The PDK used here is ASAP7 with modified .lib files: the timing, capacitance and power values were changed, while the .lef, .gds and wire RC files are unchanged. All results below are for the modified .lib, and differ from what the original PDK gives.

===== config.mk =====
export PLATFORM = asap7
export DESIGN_NAME = uart_rx_deser_flat
export DESIGN_NICKNAME = d
export VERILOG_FILES = /design/src/rtl/uart_rx_deser_pkg.sv /design/src/rtl/uart_rx_deser_if.sv /design/src/rtl/uart_rx_deser_bit_cnt.sv /design/src/rtl/uart_rx_deser.sv /design/src/flat_wrapper.sv
export SDC_FILE = /design/constraint.sdc
export NUM_CORES = 1
export LEC_CHECK = 0
export BC_NLDM_LIB_FILES = /design/modified/asap7sc7p5t_AO_RVT_FF_nldm_211120.lib /design/modified/asap7sc7p5t_INVBUF_RVT_FF_nldm_220122.lib /design/modified/asap7sc7p5t_OA_RVT_FF_nldm_211120.lib /design/modified/asap7sc7p5t_SIMPLE_RVT_FF_nldm_211120.lib /design/modified/asap7sc7p5t_SEQ_RVT_FF_nldm_220123.lib
export BUFFER_PORTS_ARGS = -buffer_cell BUFx2_ASAP7_75t_R
export CAP_MARGIN = 25
export CORE_UTILIZATION = 58
export CORNER = BC
export CTS_CLUSTER_DIAMETER = 20
export DETAILED_ROUTE_END_ITERATION = 7
export GPL_TIMING_DRIVEN = 0
export PLACE_DENSITY = 0.87
export SETUP_SLACK_MARGIN = 15.0
export SLEW_MARGIN = 30
export SYNTH_ARGS = -nofsm -noshare
export SYNTH_HDL_FRONTEND = slang
export SYNTH_SLANG_ARGS = --single-unit

===== constraint.sdc =====
# times in ps, capacitances in fF
create_clock -name clk_RX -period 1030 [get_ports clk_RX]
set_clock_uncertainty 5 [all_clocks]
set_input_delay 309 -clock clk_RX [delete_from_list [all_inputs] [get_ports clk_RX]]
set_output_delay 309 -clock clk_RX [all_outputs]
set_load 1 [all_outputs]

===== src/rtl/uart_rx_deser_pkg.sv =====
// Shared types and constants for the UART receive deserialiser.
// The length helper clamps a requested frame length into the legal range.
package uart_rx_pkg;

    localparam int DESER_LEN_MIN = 5;
    localparam int DESER_DATA_W  = 8;
    localparam int DESER_LEN_W   = 4;

    typedef enum logic [1:0] {
        DESER_IDLE,
        DESER_SHIFT,
        DESER_DONE
    } deser_state_t;

    function automatic int deser_eff_len(input int req_len, input int max_len);
        if (req_len < DESER_LEN_MIN) return DESER_LEN_MIN;
        else if (req_len > max_len) return max_len;
        return req_len;
    endfunction

endpackage


===== src/rtl/uart_rx_deser_if.sv =====
// Bus between the RX FSM / sampler (master) and the deserialiser (slave).
// par_bit exists only when UART_DESER_PARITY_EN is defined.
interface uart_rx_deser_if
    import uart_rx_pkg::*;
#(
    parameter int DATA_W = DESER_DATA_W,
    parameter int LEN_W  = DESER_LEN_W
);
    logic              deser_en;
    logic              frame_start;
    logic              sample_vld;
    logic              sampled_bit;
    logic              lsb_first;
    logic [LEN_W-1:0]  data_len;
    logic [DATA_W-1:0] p_data;
    logic              data_vld;
    logic              busy;
    logic [LEN_W-1:0]  bit_cnt;
`ifdef UART_DESER_PARITY_EN
    logic              par_bit;

    modport master (
        output deser_en, frame_start, sample_vld, sampled_bit, lsb_first, data_len,
        input  p_data, data_vld, busy, bit_cnt, par_bit
    );
    modport slave (
        input  deser_en, frame_start, sample_vld, sampled_bit, lsb_first, data_len,
        output p_data, data_vld, busy, bit_cnt, par_bit
    );
`else
    modport master (
        output deser_en, frame_start, sample_vld, sampled_bit, lsb_first, data_len,
        input  p_data, data_vld, busy, bit_cnt
    );
    modport slave (
        input  deser_en, frame_start, sample_vld, sampled_bit, lsb_first, data_len,
        output p_data, data_vld, busy, bit_cnt
    );
`endif
endinterface


===== src/rtl/uart_rx_deser_bit_cnt.sv =====
// Data-bit counter for the deserialiser: synchronous clear beats increment,
// and last flags the final bit position of the current frame (cnt == len-1).
module deser_bit_cnt
    import uart_rx_pkg::*;
#(
    parameter int LEN_W = DESER_LEN_W
) (
    input  logic             clk_RX,
    input  logic             rst,
    input  logic             clr,
    input  logic             inc,
    input  logic [LEN_W-1:0] len,
    output logic [LEN_W-1:0] cnt,
    output logic             last
);

    always_ff @(posedge clk_RX or negedge rst) begin
        if (!rst)
            cnt <= '0;
        else if (clr)
            cnt <= '0;
        else if (inc)
            cnt <= cnt + 1'b1;
    end

    assign last = (cnt == len - 1'b1);

endmodule


===== src/rtl/uart_rx_deser.sv =====
// UART receive deserialiser: assembles voted serial bits into a parallel word.
// Optional parity output is enabled by defining UART_DESER_PARITY_EN.
module uart_rx_deser
    import uart_rx_pkg::*;
#(
    parameter int DATA_W = DESER_DATA_W,
    parameter int LEN_W  = DESER_LEN_W
) (
    input  logic           clk_RX,
    input  logic           rst,
    uart_rx_deser_if.slave bus
);

    deser_state_t      state, state_next;
    logic [DATA_W-1:0] shift_reg, shift_next, p_data_q;
    logic              data_vld_q, lsb_q;
    logic [LEN_W-1:0]  len_q, len_eff, wr_idx, cnt;
    logic              cnt_last, start, take, finish, cnt_clr;

    assign len_eff = LEN_W'(deser_eff_len(int'(bus.data_len), DATA_W));
    assign wr_idx  = lsb_q ? cnt : (len_q - 1'b1 - cnt);

    // The counter also clears on abort and while in DONE, so it reads 0 in IDLE.
    assign cnt_clr = start || !bus.deser_en || (state == DESER_DONE);

    deser_bit_cnt #(.LEN_W(LEN_W)) u_bit_cnt (
        .clk_RX (clk_RX),
        .rst    (rst),
        .clr    (cnt_clr),
        .inc    (take),
        .len    (len_q),
        .cnt    (cnt),
        .last   (cnt_last)
    );

    always_comb begin
        shift_next = shift_reg;
        for (int i = 0; i < DATA_W; i++) begin
            if (LEN_W'(i) == wr_idx) shift_next[i] = bus.sampled_bit;
        end
    end

    // A frame_start arriving mid-frame restarts the frame and takes priority over a sample.
    always_comb begin
        state_next = state;
        start      = 1'b0;
        take       = 1'b0;
        finish     = 1'b0;
        if (!bus.deser_en) begin
            state_next = DESER_IDLE;
        end else begin
            unique case (state)
                DESER_IDLE: begin
                    if (bus.frame_start) begin
                        start      = 1'b1;
                        state_next = DESER_SHIFT;
                    end
                end
                DESER_SHIFT: begin
                    if (bus.frame_start) begin
                        start = 1'b1;
                    end else if (bus.sample_vld) begin
                        take = 1'b1;
                        if (cnt_last) begin
                            finish     = 1'b1;
                            state_next = DESER_DONE;
                        end
                    end
                end
                DESER_DONE: state_next = DESER_IDLE;
                default:    state_next = DESER_IDLE;
            endcase
        end
    end

    always_ff @(posedge clk_RX or negedge rst) begin
        if (!rst) begin
            state      <= DESER_IDLE;
            shift_reg  <= '0;
            p_data_q   <= '0;
            data_vld_q <= 1'b0;
            lsb_q      <= 1'b1;
            len_q      <= LEN_W'(DATA_W);
        end else begin
            state      <= state_next;
            data_vld_q <= finish;
            if (start) begin
                shift_reg <= '0;
                lsb_q     <= bus.lsb_first;
                len_q     <= len_eff;
            end else if (take) begin
                shift_reg <= shift_next;
            end
            if (finish) p_data_q <= shift_next;
        end
    end

`ifdef UART_DESER_PARITY_EN
    // Unused upper bits are cleared at frame start, so a full-width XOR is the len-bit parity.
    logic par_q;

    always_ff @(posedge clk_RX or negedge rst) begin
        if (!rst)
            par_q <= 1'b0;
        else if (finish)
            par_q <= ^shift_next;
    end

    assign bus.par_bit = par_q;
`endif

    assign bus.p_data   = p_data_q;
    assign bus.data_vld = data_vld_q;
    assign bus.busy     = (state == DESER_SHIFT);
    assign bus.bit_cnt  = cnt;

endmodule


===== src/flat_wrapper.sv =====
// flat-port wrapper written by rule: the top's interface ports become plain ports
module uart_rx_deser_flat import uart_rx_pkg::*;
#(
    parameter int DATA_W = DESER_DATA_W,
    parameter int LEN_W  = DESER_LEN_W
)
  (clk_RX, rst, bus_deser_en, bus_frame_start, bus_sample_vld, bus_sampled_bit, bus_lsb_first, bus_data_len, bus_p_data, bus_data_vld, bus_busy, bus_bit_cnt);
  uart_rx_deser_if #(.DATA_W(DATA_W), .LEN_W(LEN_W)) bus_i ();
  input  logic clk_RX;
  input  logic rst;
  input wire logic [$bits(bus_i.deser_en)-1:0] bus_deser_en;
  input wire logic [$bits(bus_i.frame_start)-1:0] bus_frame_start;
  input wire logic [$bits(bus_i.sample_vld)-1:0] bus_sample_vld;
  input wire logic [$bits(bus_i.sampled_bit)-1:0] bus_sampled_bit;
  input wire logic [$bits(bus_i.lsb_first)-1:0] bus_lsb_first;
  input wire logic [$bits(bus_i.data_len)-1:0] bus_data_len;
  output wire logic [$bits(bus_i.p_data)-1:0] bus_p_data;
  output wire logic [$bits(bus_i.data_vld)-1:0] bus_data_vld;
  output wire logic [$bits(bus_i.busy)-1:0] bus_busy;
  output wire logic [$bits(bus_i.bit_cnt)-1:0] bus_bit_cnt;
  assign bus_i.deser_en = bus_deser_en;
  assign bus_i.frame_start = bus_frame_start;
  assign bus_i.sample_vld = bus_sample_vld;
  assign bus_i.sampled_bit = bus_sampled_bit;
  assign bus_i.lsb_first = bus_lsb_first;
  assign bus_i.data_len = bus_data_len;
  assign bus_p_data = bus_i.p_data;
  assign bus_data_vld = bus_i.data_vld;
  assign bus_busy = bus_i.busy;
  assign bus_bit_cnt = bus_i.bit_cnt;
  uart_rx_deser #(.DATA_W(DATA_W), .LEN_W(LEN_W)) u_core (.clk_RX(clk_RX), .rst(rst), .bus(bus_i));
endmodule

===== asap7_excerpts/config.mk =====
# Excerpt of asap7/config.mk
# The design's config.mk overrides what is set with ?=.
export DONT_USE_CELLS          = *x1p*_ASAP7* *xp*_ASAP7*
export DONT_USE_CELLS          += SDF* ICG*
export PLACE_DENSITY ?= 0.60
export MIN_ROUTING_LAYER       ?= M2
export MIN_CLK_ROUTING_LAYER   ?= M4
export MAX_ROUTING_LAYER       ?= M7

===== asap7_excerpts/tech.lef =====
# Excerpt of asap7/lef/asap7_tech_1x_201209.lef
LAYER M2
  TYPE ROUTING ;
  DIRECTION HORIZONTAL ;
  WIDTH 0.018 ;
  PITCH 0.045 0.036 ;
END M2
LAYER M3
  TYPE ROUTING ;
  DIRECTION VERTICAL ;
  PITCH 0.036 ;
  WIDTH 0.018 ;
END M3
LAYER M4
  TYPE ROUTING ;
  DIRECTION HORIZONTAL ;
  PITCH 0.048 ;
  WIDTH 0.024 ;
END M4
LAYER M5
  TYPE ROUTING ;
  DIRECTION VERTICAL ;
  PITCH 0.048 ;
  WIDTH 0.024 ;
END M5
LAYER M6
  TYPE ROUTING ;
  DIRECTION HORIZONTAL ;
  PITCH 0.064 ;
  WIDTH 0.032 ;
END M6
LAYER M7
  TYPE ROUTING ;
  DIRECTION VERTICAL ;
  PITCH 0.064 ;
  WIDTH 0.032 ;
  TYPE ROUTING ;
  DIRECTION VERTICAL ;
END M7
# Excerpt of asap7/lef/asap7sc7p5t_28_R_1x_220121a.lef
SITE asap7sc7p5t
  CLASS CORE ;
  SIZE 0.054 BY 0.270 ;
END asap7sc7p5t

===== asap7_excerpts/setRC.tcl =====
# Excerpt of asap7/setRC.tcl
# kohm/um and fF/um, for estimates until the routed wires are extracted.
set_layer_rc -layer M2 -resistance 4.62311E-02 -capacitance 1.84542E-01
set_layer_rc -layer M3 -resistance 3.63251E-02 -capacitance 1.53955E-01
set_layer_rc -layer M4 -resistance 2.03083E-02 -capacitance 1.89434E-01
set_layer_rc -layer M5 -resistance 1.93005E-02 -capacitance 1.71593E-01
set_layer_rc -layer M6 -resistance 1.18619E-02 -capacitance 1.76146E-01
set_layer_rc -layer M7 -resistance 1.25311E-02 -capacitance 1.47030E-01
set_wire_rc -signal -resistance 3.23151E-02 -capacitance 1.73323E-01
set_wire_rc -clock -resistance 5.13971E-02 -capacitance 1.44549E-01

===== asap7_excerpts/modified/cells.lib =====
/* modified .lib (not the original values) */
/* An excerpt, not the whole library; the values are the modified ones that the flow read. Cells:
   for some kinds of gate, the type with the most total area after synthesis. It also covers part of
   the worst setup path after synthesis. Some of that path's arcs have their delay table, with only
   the index points near the path's slews and loads. The other tables are samples, cut to their
   first index points. Units and nominal conditions, the same in each file, are given once.
   Everything else is left out. */
/* /design/modified/asap7sc7p5t_AO_RVT_FF_nldm_211120.lib (modified) */
library (asap7sc7p5t_AO_RVT_FF_nldm_211120) {
  delay_model : table_lookup;
  capacitive_load_unit (1,ff);
  leakage_power_unit : "1pW";
  time_unit : "1ps";
  voltage_unit : "1V";
  nom_voltage : 0.77;
  lu_table_template (delay_template_7x7_x1) {
    variable_1 : input_net_transition;
    variable_2 : total_output_net_capacitance;
  }
  power_lut_template (power_template_7x7_x1) {
    variable_1 : input_transition_time;
    variable_2 : total_output_net_capacitance;
  }
  cell (AO31x2_ASAP7_75t_R) {
    area : 0.23328;
    leakage_power () {
      value : 172.914;
    }
    pin (Y) {
      direction : output;
      function : "(A1 * A2 * A3) + (B)";
      timing () {
        related_pin : "A1";
        timing_sense : positive_unate;
        timing_type : combinational;
        cell_rise (delay_template_7x7_x1) {
          index_1 ("5, 10");
          index_2 ("1.44, 2.88, 5.76");
          values ( \
            "15.3645, 17.9173, 22.3009", \
            "16.7614, 19.3147, 23.635" \
          );
        }
      }
      internal_power () {
        related_pin : "B";
        when : "(!A1 * !A2 * !A3)";
        rise_power (power_template_7x7_x1) {
          index_1 ("5, 10");
          index_2 ("1.44, 2.88, 5.76");
          values ( \
            "0.230966, 0.245054, 0.259867", \
            "0.215466, 0.22728, 0.242195" \
          );
        }
      }
    }
    pin (A1) {
      direction : input;
      capacitance : 1.78072;
    }
    pin (A2) {
      direction : input;
      capacitance : 1.66704;
    }
    pin (A3) {
      direction : input;
      capacitance : 1.65254;
    }
    pin (B) {
      direction : input;
      capacitance : 1.4342;
    }
  }
}
/* /design/modified/asap7sc7p5t_INVBUF_RVT_FF_nldm_220122.lib (modified) */
library (asap7sc7p5t_INVBUF_RVT_FF_nldm_211120) {
  lu_table_template (delay_template_7x7_x1) {
    variable_1 : input_net_transition;
    variable_2 : total_output_net_capacitance;
  }
  cell (BUFx2_ASAP7_75t_R) {
    area : 0.0729;
    leakage_power () {
      value : 146.124;
    }
    pin (Y) {
      direction : output;
      function : "A";
      timing () {
        related_pin : "A";
        timing_sense : positive_unate;
        timing_type : combinational;
        cell_rise (delay_template_7x7_x1) {
          index_1 ("5, 10");
          index_2 ("1.44, 2.88");
          values ( \
            "18.2229, 21.507", \
            "20.4125, 23.6883" \
          );
        }
      }
    }
    pin (A) {
      direction : input;
      capacitance : 0.669369;
    }
  }
  cell (INVx1_ASAP7_75t_R) {
    area : 0.04374;
    leakage_power () {
      value : 33.5947;
    }
    pin (Y) {
      direction : output;
      function : "!A";
      timing () {
        related_pin : "A";
        timing_sense : negative_unate;
        timing_type : combinational;
        cell_rise (delay_template_7x7_x1) {
          index_1 ("5, 10, 20");
          index_2 ("0.72, 1.44");
          values ( \
            "4.27289, 5.8976", \
            "5.48885, 7.2811", \
            "7.20966, 9.59032" \
          );
        }
      }
    }
    pin (A) {
      direction : input;
      capacitance : 0.793111;
    }
  }
}
/* /design/modified/asap7sc7p5t_OA_RVT_FF_nldm_211120.lib (modified) */
library (asap7sc7p5t_OA_RVT_FF_nldm_211120) {
  lu_table_template (delay_template_7x7_x1) {
    variable_1 : input_net_transition;
    variable_2 : total_output_net_capacitance;
  }
  power_lut_template (power_template_7x7_x1) {
    variable_1 : input_transition_time;
    variable_2 : total_output_net_capacitance;
  }
  cell (OA31x2_ASAP7_75t_R) {
    area : 0.2187;
    leakage_power () {
      value : 301.589;
    }
    pin (Y) {
      direction : output;
      function : "(A1 * B1) + (A2 * B1) + (A3 * B1)";
      timing () {
        related_pin : "A1";
        timing_sense : positive_unate;
        timing_type : combinational;
        cell_rise (delay_template_7x7_x1) {
          index_1 ("5, 10, 20");
          index_2 ("1.44, 2.88");
          values ( \
            "23.5772, 26.7029", \
            "25.0606, 28.1975", \
            "28.375, 31.4966" \
          );
        }
      }
      internal_power () {
        related_pin : "B1";
        when : "(!A1 * !A2 * A3)";
        rise_power (power_template_7x7_x1) {
          index_1 ("5, 10");
          index_2 ("1.44, 2.88, 5.76");
          values ( \
            "0.205794, 0.212269, 0.221795", \
            "0.202411, 0.208778, 0.218323" \
          );
        }
      }
    }
    pin (A1) {
      direction : input;
      capacitance : 1.10385;
    }
    pin (A2) {
      direction : input;
      capacitance : 1.10872;
    }
    pin (A3) {
      direction : input;
      capacitance : 1.30932;
    }
    pin (B1) {
      direction : input;
      capacitance : 0.628465;
    }
  }
}
/* /design/modified/asap7sc7p5t_SIMPLE_RVT_FF_nldm_211120.lib (modified) */
library (asap7sc7p5t_SIMPLE_RVT_FF_nldm_250407) {
  lu_table_template (delay_template_7x7) {
    variable_1 : input_net_transition;
    variable_2 : total_output_net_capacitance;
  }
  cell (AND2x2_ASAP7_75t_R) {
    area : 0.08748;
    cell_leakage_power : 108.754;
    leakage_power () {
      value : 108.754;
    }
    pin (Y) {
      direction : output;
      function : "(A * B)";
      timing () {
        related_pin : "B";
        timing_sense : positive_unate;
        timing_type : combinational;
        cell_rise (delay_template_7x7) {
          index_1 ("5, 10");
          index_2 ("1.44, 2.88");
          values ( \
            "13.9705, 16.3814", \
            "15.3671, 17.7676" \
          );
        }
      }
    }
    pin (A) {
      direction : input;
      capacitance : 0.712564;
    }
    pin (B) {
      direction : input;
      capacitance : 0.727034;
    }
  }
  cell (FAx1_ASAP7_75t_R) {
    area : 0.20412;
    cell_leakage_power : 181.788;
    leakage_power () {
      value : 181.788;
    }
    pin (CON) {
      direction : output;
      function : "(!A * !B) + (!A * !CI) + (!B * !CI)";
      timing () {
        related_pin : "A";
        timing_sense : negative_unate;
        timing_type : combinational;
        cell_rise (delay_template_7x7) {
          index_1 ("5, 10, 20");
          index_2 ("0.72, 1.44, 2.88");
          values ( \
            "18.6813, 23.7086, 33.6526", \
            "20.4825, 25.5267, 35.5002", \
            "23.7775, 28.8214, 38.82" \
          );
        }
      }
    }
    pin (SN) {
      direction : output;
      function : "(A * B * !CI) + (A * !B * CI) + (!A * B * CI) + (!A * !B * !CI)";
    }
    pin (A) {
      direction : input;
      capacitance : 3.00362;
    }
    pin (B) {
      direction : input;
      capacitance : 3.29571;
    }
    pin (CI) {
      direction : input;
      capacitance : 2.4274;
    }
  }
  cell (NAND2x1_ASAP7_75t_R) {
    area : 0.08748;
    cell_leakage_power : 84.7064;
    leakage_power () {
      value : 84.7064;
    }
    pin (Y) {
      direction : output;
      function : "(!A) + (!B)";
      timing () {
        related_pin : "B";
        timing_sense : negative_unate;
        timing_type : combinational;
        cell_fall (delay_template_7x7) {
          index_1 ("5, 10");
          index_2 ("1.44, 2.88");
          values ( \
            "6.67574, 9.66246", \
            "8.12732, 11.1771" \
          );
        }
      }
    }
    pin (A) {
      direction : input;
      capacitance : 1.41346;
    }
    pin (B) {
      direction : input;
      capacitance : 1.41552;
    }
  }
  cell (NOR2x1_ASAP7_75t_R) {
    area : 0.08748;
    cell_leakage_power : 45.8729;
    leakage_power () {
      value : 45.8729;
    }
    pin (Y) {
      direction : output;
      function : "(!A * !B)";
      timing () {
        related_pin : "A";
        timing_sense : negative_unate;
        timing_type : combinational;
        cell_rise (delay_template_7x7) {
          index_1 ("5, 10");
          index_2 ("0.72, 1.44, 2.88");
          values ( \
            "9.74749, 12.4614, 17.7693", \
            "11.4984, 14.2988, 19.6333" \
          );
        }
      }
    }
    pin (A) {
      direction : input;
      capacitance : 1.51432;
    }
    pin (B) {
      direction : input;
      capacitance : 1.53482;
    }
  }
  cell (OR3x1_ASAP7_75t_R) {
    area : 0.08748;
    cell_leakage_power : 114.307;
    leakage_power () {
      value : 114.307;
    }
    pin (Y) {
      direction : output;
      function : "(A) + (B) + (C)";
    }
    pin (A) {
      direction : input;
      capacitance : 0.869414;
    }
    pin (B) {
      direction : input;
      capacitance : 0.815539;
    }
    pin (C) {
      direction : input;
      capacitance : 0.859536;
    }
  }
  cell (OR4x2_ASAP7_75t_R) {
    area : 0.11664;
    pin (Y) {
      direction : output;
      function : "(A) + (B) + (C) + (D)";
      timing () {
        related_pin : "D";
        timing_sense : positive_unate;
        timing_type : combinational;
        cell_fall (delay_template_7x7) {
          index_1 ("10, 20");
          index_2 ("2.88, 5.76, 11.52");
          values ( \
            "56.032, 64.2592, 77.7403", \
            "58.3319, 66.5649, 80.0562" \
          );
        }
      }
    }
    pin (A) {
      direction : input;
      capacitance : 0.873747;
    }
    pin (B) {
      direction : input;
      capacitance : 0.81658;
    }
    pin (C) {
      direction : input;
      capacitance : 0.813538;
    }
    pin (D) {
      direction : input;
      capacitance : 0.837521;
    }
  }
  cell (TIEHIx1_ASAP7_75t_R) {
    area : 0.04374;
    cell_leakage_power : 0.942682;
    leakage_power () {
      value : 0.942682;
    }
    pin (H) {
      direction : output;
      function : "1";
    }
  }
  cell (XNOR2x2_ASAP7_75t_R) {
    area : 0.16038;
    cell_leakage_power : 245.44;
    leakage_power () {
      value : 245.44;
    }
    pin (Y) {
      direction : output;
      function : "(A * B) + (!A * !B)";
      timing () {
        related_pin : "B";
        timing_sense : non_unate;
        timing_type : combinational;
        cell_rise (delay_template_7x7) {
          index_1 ("20, 40");
          index_2 ("1.44, 2.88");
          values ( \
            "29.5026, 32.2429", \
            "33.8606, 36.6037" \
          );
        }
      }
    }
    pin (A) {
      direction : input;
      capacitance : 1.53678;
    }
    pin (B) {
      direction : input;
      capacitance : 1.44036;
    }
  }
}
/* /design/modified/asap7sc7p5t_SEQ_RVT_FF_nldm_220123.lib (modified) */
library (asap7sc7p5t_SEQ_RVT_FF_nldm_220123) {
  lu_table_template (delay_template_7x7) {
    variable_1 : input_net_transition;
    variable_2 : total_output_net_capacitance;
  }
  power_lut_template (passive_power_template_7x1) {
    variable_1 : input_transition_time;
  }
  cell (DFFASRHQNx1_ASAP7_75t_R) {
    area : 0.37908;
    leakage_power () {
      value : 335.581;
    }
    pin (QN) {
      direction : output;
      function : "IQN";
      timing () {
        related_pin : "CLK";
        timing_sense : non_unate;
        timing_type : rising_edge;
        cell_rise (delay_template_7x7) {
          index_1 ("5, 10, 20");
          index_2 ("0.72, 1.44");
          values ( \
            "45.0716, 49.3805", \
            "46.92, 51.2412", \
            "50.2235, 54.5452" \
          );
        }
      }
    }
    pin (CLK) {
      direction : input;
      capacitance : 0.664161;
      internal_power () {
        when : "(!D * !RESETN * !SETN * !QN)";
        rise_power (passive_power_template_7x1) {
          index_1 ("5, 10");
          values ( \
            "0.317775, 0.313177" \
          );
        }
      }
    }
    pin (D) {
      direction : input;
      capacitance : 0.822926;
    }
    pin (RESETN) {
      direction : input;
      capacitance : 1.05984;
    }
    pin (SETN) {
      direction : input;
      capacitance : 1.53709;
    }
    ff (IQN,IQNN) {
      clear : "!SETN";
      clocked_on : "CLK";
      next_state : "!D";
      preset : "!RESETN";
    }
  }
}

(results with the modified .lib)
**Use of the excerpt's cells after synthesis**

Cells by type:

| cell type | number | area (um2) |
|---|---|---|
| DFFASRHQNx1 | 28 | 10.614 |
| OA31x2 | 17 | 3.718 |
| AO31x2 | 8 | 1.866 |
| AND2x2 | 21 | 1.837 |
| INVx1 | 31 | 1.356 |
| XNOR2x2 | 8 | 1.283 |
| NAND2x1 | 9 | 0.787 |
| NOR2x1 | 8 | 0.700 |
| OR3x1 | 7 | 0.612 |
| BUFx2 | 6 | 0.437 |
| FAx1 | 2 | 0.408 |
| OR4x2 | 1 | 0.117 |
| TIEHIx1 | 1 | 0.044 |
| types not in the excerpt (21) | 81 | 9.769 |
| all cells | 228 | 33.549 |

**Slew, load and delay along the worst setup path after synthesis**

OpenSTA, ideal clock, no wires.

- Path type: input to register
- Arrival at the input port: 309.0 ps

Arcs:

| cell type | timing arc | transitions | input slew (ps) | load (fF) | arc delay (ps) | output arrival (ps) |
|---|---|---|---|---|---|---|
| NAND2x1 | B -> Y | rise -> fall | 0.0 | 1.60 | 5.5 | 314.5 |
| OR4x2 | D -> Y | fall -> fall | 15.4 | 6.82 | 68.0 | 382.5 |
| OR4x1 | D -> Y | fall -> fall | 40.8 | 2.06 | 55.3 | 437.8 |
| XNOR2x2 | B -> Y | fall -> rise | 26.9 | 0.73 | 29.6 | 467.5 |
| AND2x2 | B -> Y | rise -> rise | 8.6 | 0.82 | 14.0 | 481.4 |

- Arrival: 481.4 ps
- Data required time: 1007.1 ps
- Setup slack: 525.7 ps

(results with the modified .lib)
==> metrics.cfg <==
[status]
outcome = finished clean

[pwr]
p_comb_share_pct = 53.0
clkPwrFrac_pct = 20.7
p_sw_w = 0.00005228
sw_frac_of_total_pct = 50.27
p_leak_nw = 31.06
power_density_mw_per_mm2 = 2711
vdd.ir_drop.worst_uv = 941.3
p_int_w = 0.00005168
pwr-share-seq_pct = 26.2

[setup_path]
required_ps = 716
worst_setup_path_start_kind = register
critPathMaxStageDelay_ps = 76
path_buf_inv = 3
arrival_ps = 229
path_max_fanout = 6
critPathSlowestCell = DFFASRHQNx1
crit_family = buffers and inverters
end_kind = primary output
path_class = register to primary output
crit_top_cell = BUFx2
crit_chain = BUFx2, INVx1, BUFx2

[placed_design]
port_buffers = 24
dpl_worst_slack_ps = 487.5
dpl.hpwl_um = 508.2
dp_cells = 333
gp_congestion = 0.5580

[cts]
clockRootBuffer = BUFx2
clk_latency_ps = 65
cts_sinks = 28
cts_tree = done
postCtsSetupBuffers = 0
htreeDepth = 1
hold_buffers = 0
cts_made_buffers = 3
cts_buffer_depth = 2
cts_resized = 0
clk_pin_slew_ps = 67

[detailed_routing]
drc = 0
post_drt_wl_per_cell_um = 1.932
dr.pass1.iters = 4
wl_m4_um = 63
via_per_inst = 7.116
vias = 2398
m3WireLength_um = 356
wl_m2_um = 222
drt_first_iter_violations = 61
ant_nets = 0
drt_wl_total_um = 651

[finish]
layout-drive-gt1-share_pct = 39.22
final_cell_mix = BUFx2 (33), INVx1 (31), DFFASRHQNx1 (28), TIEHIx1 (28), AND2x2 (21)
nets = 297
regArea_um2 = 10.61
antenna_cells = 0
final_common_cell = BUFx2
multi_input_area_um2 = 20.37
utilization_pct = 69.60
fillers = 288
area_growth_pct = 14.34
finalNonFillerCells = 337

[global_routing]
grt_max_degree = 29
track_usage_pct = 9.236
grt_pass1_wl_um = 1058
first_global_vias = 2221
overflow = 0

[logic_synthesis]
synthesis.area_per_instance_um2 = 0.1471
yosysWarnings = 1
ys_types = 34
syn_area_um2 = 33.55
ys_ff_latch = 28
syn_inst = 228
ys_seq_area_share_pct = 31.64

[die]
row_count = 27
dieArea_um2 = 92.26
core_area_um2 = 55.11
start_util_pct = 60.87
ios = 25
die_w_um = 9.605
die_h_um = 9.605

[timing]
maxSlewViolCount = 0
timing.fmax_mhz = 1840
setup_violations = 0
fin_crit_ps = 543.4
finalCritPeriodShare_pct = 52.75
setup_slack_ps = 486.6
tns_ps = 0
grt_setup_unrepaired = no
slew_headroom_pct = 48.32
hold_viol_final = 0
tightest_slew_ps = 165.4

[flow_run]
maxCapViolCount = 0

[worst_hold_path]
hp-class = register to register

-- path summary, 6_finish.rpt --
kind	slack (ps)	start	endpoint	cells past startpoint
setup / recovery	487	u_core.u_bit_cnt.cnt[2]	bus_bit_cnt[2]	3
hold / removal	55	u_core.state[0]	u_core.state[0]	1
setup reg to reg	588	u_core.len_q[0]	u_core.bus.p_data[6]	9
hold reg to reg	55	u_core.state[0]	u_core.state[0]	1
max in group asynchronous	689	rst	u_core.len_q[3]	1
min in group asynchronous	259	rst	u_core.shift_reg[1]	1
-- cell type report --
cell class	instances	area share, %
plain buffers	13	3.041
clock buffers	3	0.5701
clock inverters	1	0.2281
inverters	31	3.535
multi-input cells	155	53.10
flip-flops and latches	28	27.67
well taps	54	4.105
tie cells	28	3.193
repair buffers	24	4.561
-- metrics by stage --
step | hold slack, ps | area [um2] | power (W)
floorplan | 51.21 | 34.73 | 0.00007521
global placement | 53.31 | 38.05 | 0.00008167
detailed placement | 54.07 | 38.05 | 0.00008240
CTS | 54.93 | 38.36 | 0.0001036
global route | 55.96 | 38.36 | 0.0001064
finish | 55.17 | 38.36 | 0.0001040
-- layer usage --
metal,up-vias,track usage (%),part of all wire [%]
M1,906,-,-
M2,1326,19.56,34
M3,150,21.27,55
M4,16,1.916,9.7
M5,0,1.525,1.4
M6,0,0,0
M7,-,0,0
-- power by group through the flow --
stage	registers, W	clock network, W	logic (W)
6_report	0.0000273	0.0000216	0.0000551
5_1_grt	0.0000274	0.0000223	0.0000567
4_1_cts	0.0000273	0.0000215	0.0000548
3_5_place_dp	0.0000277	0	0.0000547
3_3_place_gp	0.0000277	0	0.0000540
2_1_floorplan	0.0000275	0	0.0000477
-- cell families after synthesis --
logic type | after synthesis | synth area share (%)
fa+ha+maj | 2 | 1.217
buf+inv | 44 | 7.518
xor+xnor | 13 | 6.258
other cells | 1 | 0.1304
flops | 28 | 31.64
simple gates | 74 | 20.77
compound gates | 66 | 32.46
-- synth_stat cells, drive strengths merged --
cell type | instances | share of area, %
OA211 | 2 | 0.70
NAND2 | 9 | 2.3
AO22 | 8 | 3.1
OR3 | 7 | 1.8
NOR2 | 8 | 2.1
OAI21 | 2 | 0.70
TIEHI | 1 | 0.13
AO31 | 8 | 5.6
AO21 | 6 | 1.6
FA | 2 | 1.2
AO32 | 9 | 3.1
XNOR2 | 9 | 4.3
AND4 | 6 | 1.8
AO211 | 3 | 2.1
OA31 | 17 | 11
OR2 | 3 | 0.78
OR4 | 6 | 1.9
AOI21 | 2 | 0.70
INV | 31 | 4.0
DFFASRHQN | 28 | 32
OA21 | 1 | 0.30
AND2 | 21 | 5.5
AO221 | 8 | 3.5
AND5 | 4 | 1.4
NOR3 | 1 | 0.48
BUF | 13 | 3.5
XOR2 | 4 | 1.9
AND3 | 9 | 2.7
Power figures use the tool's default switching activity.
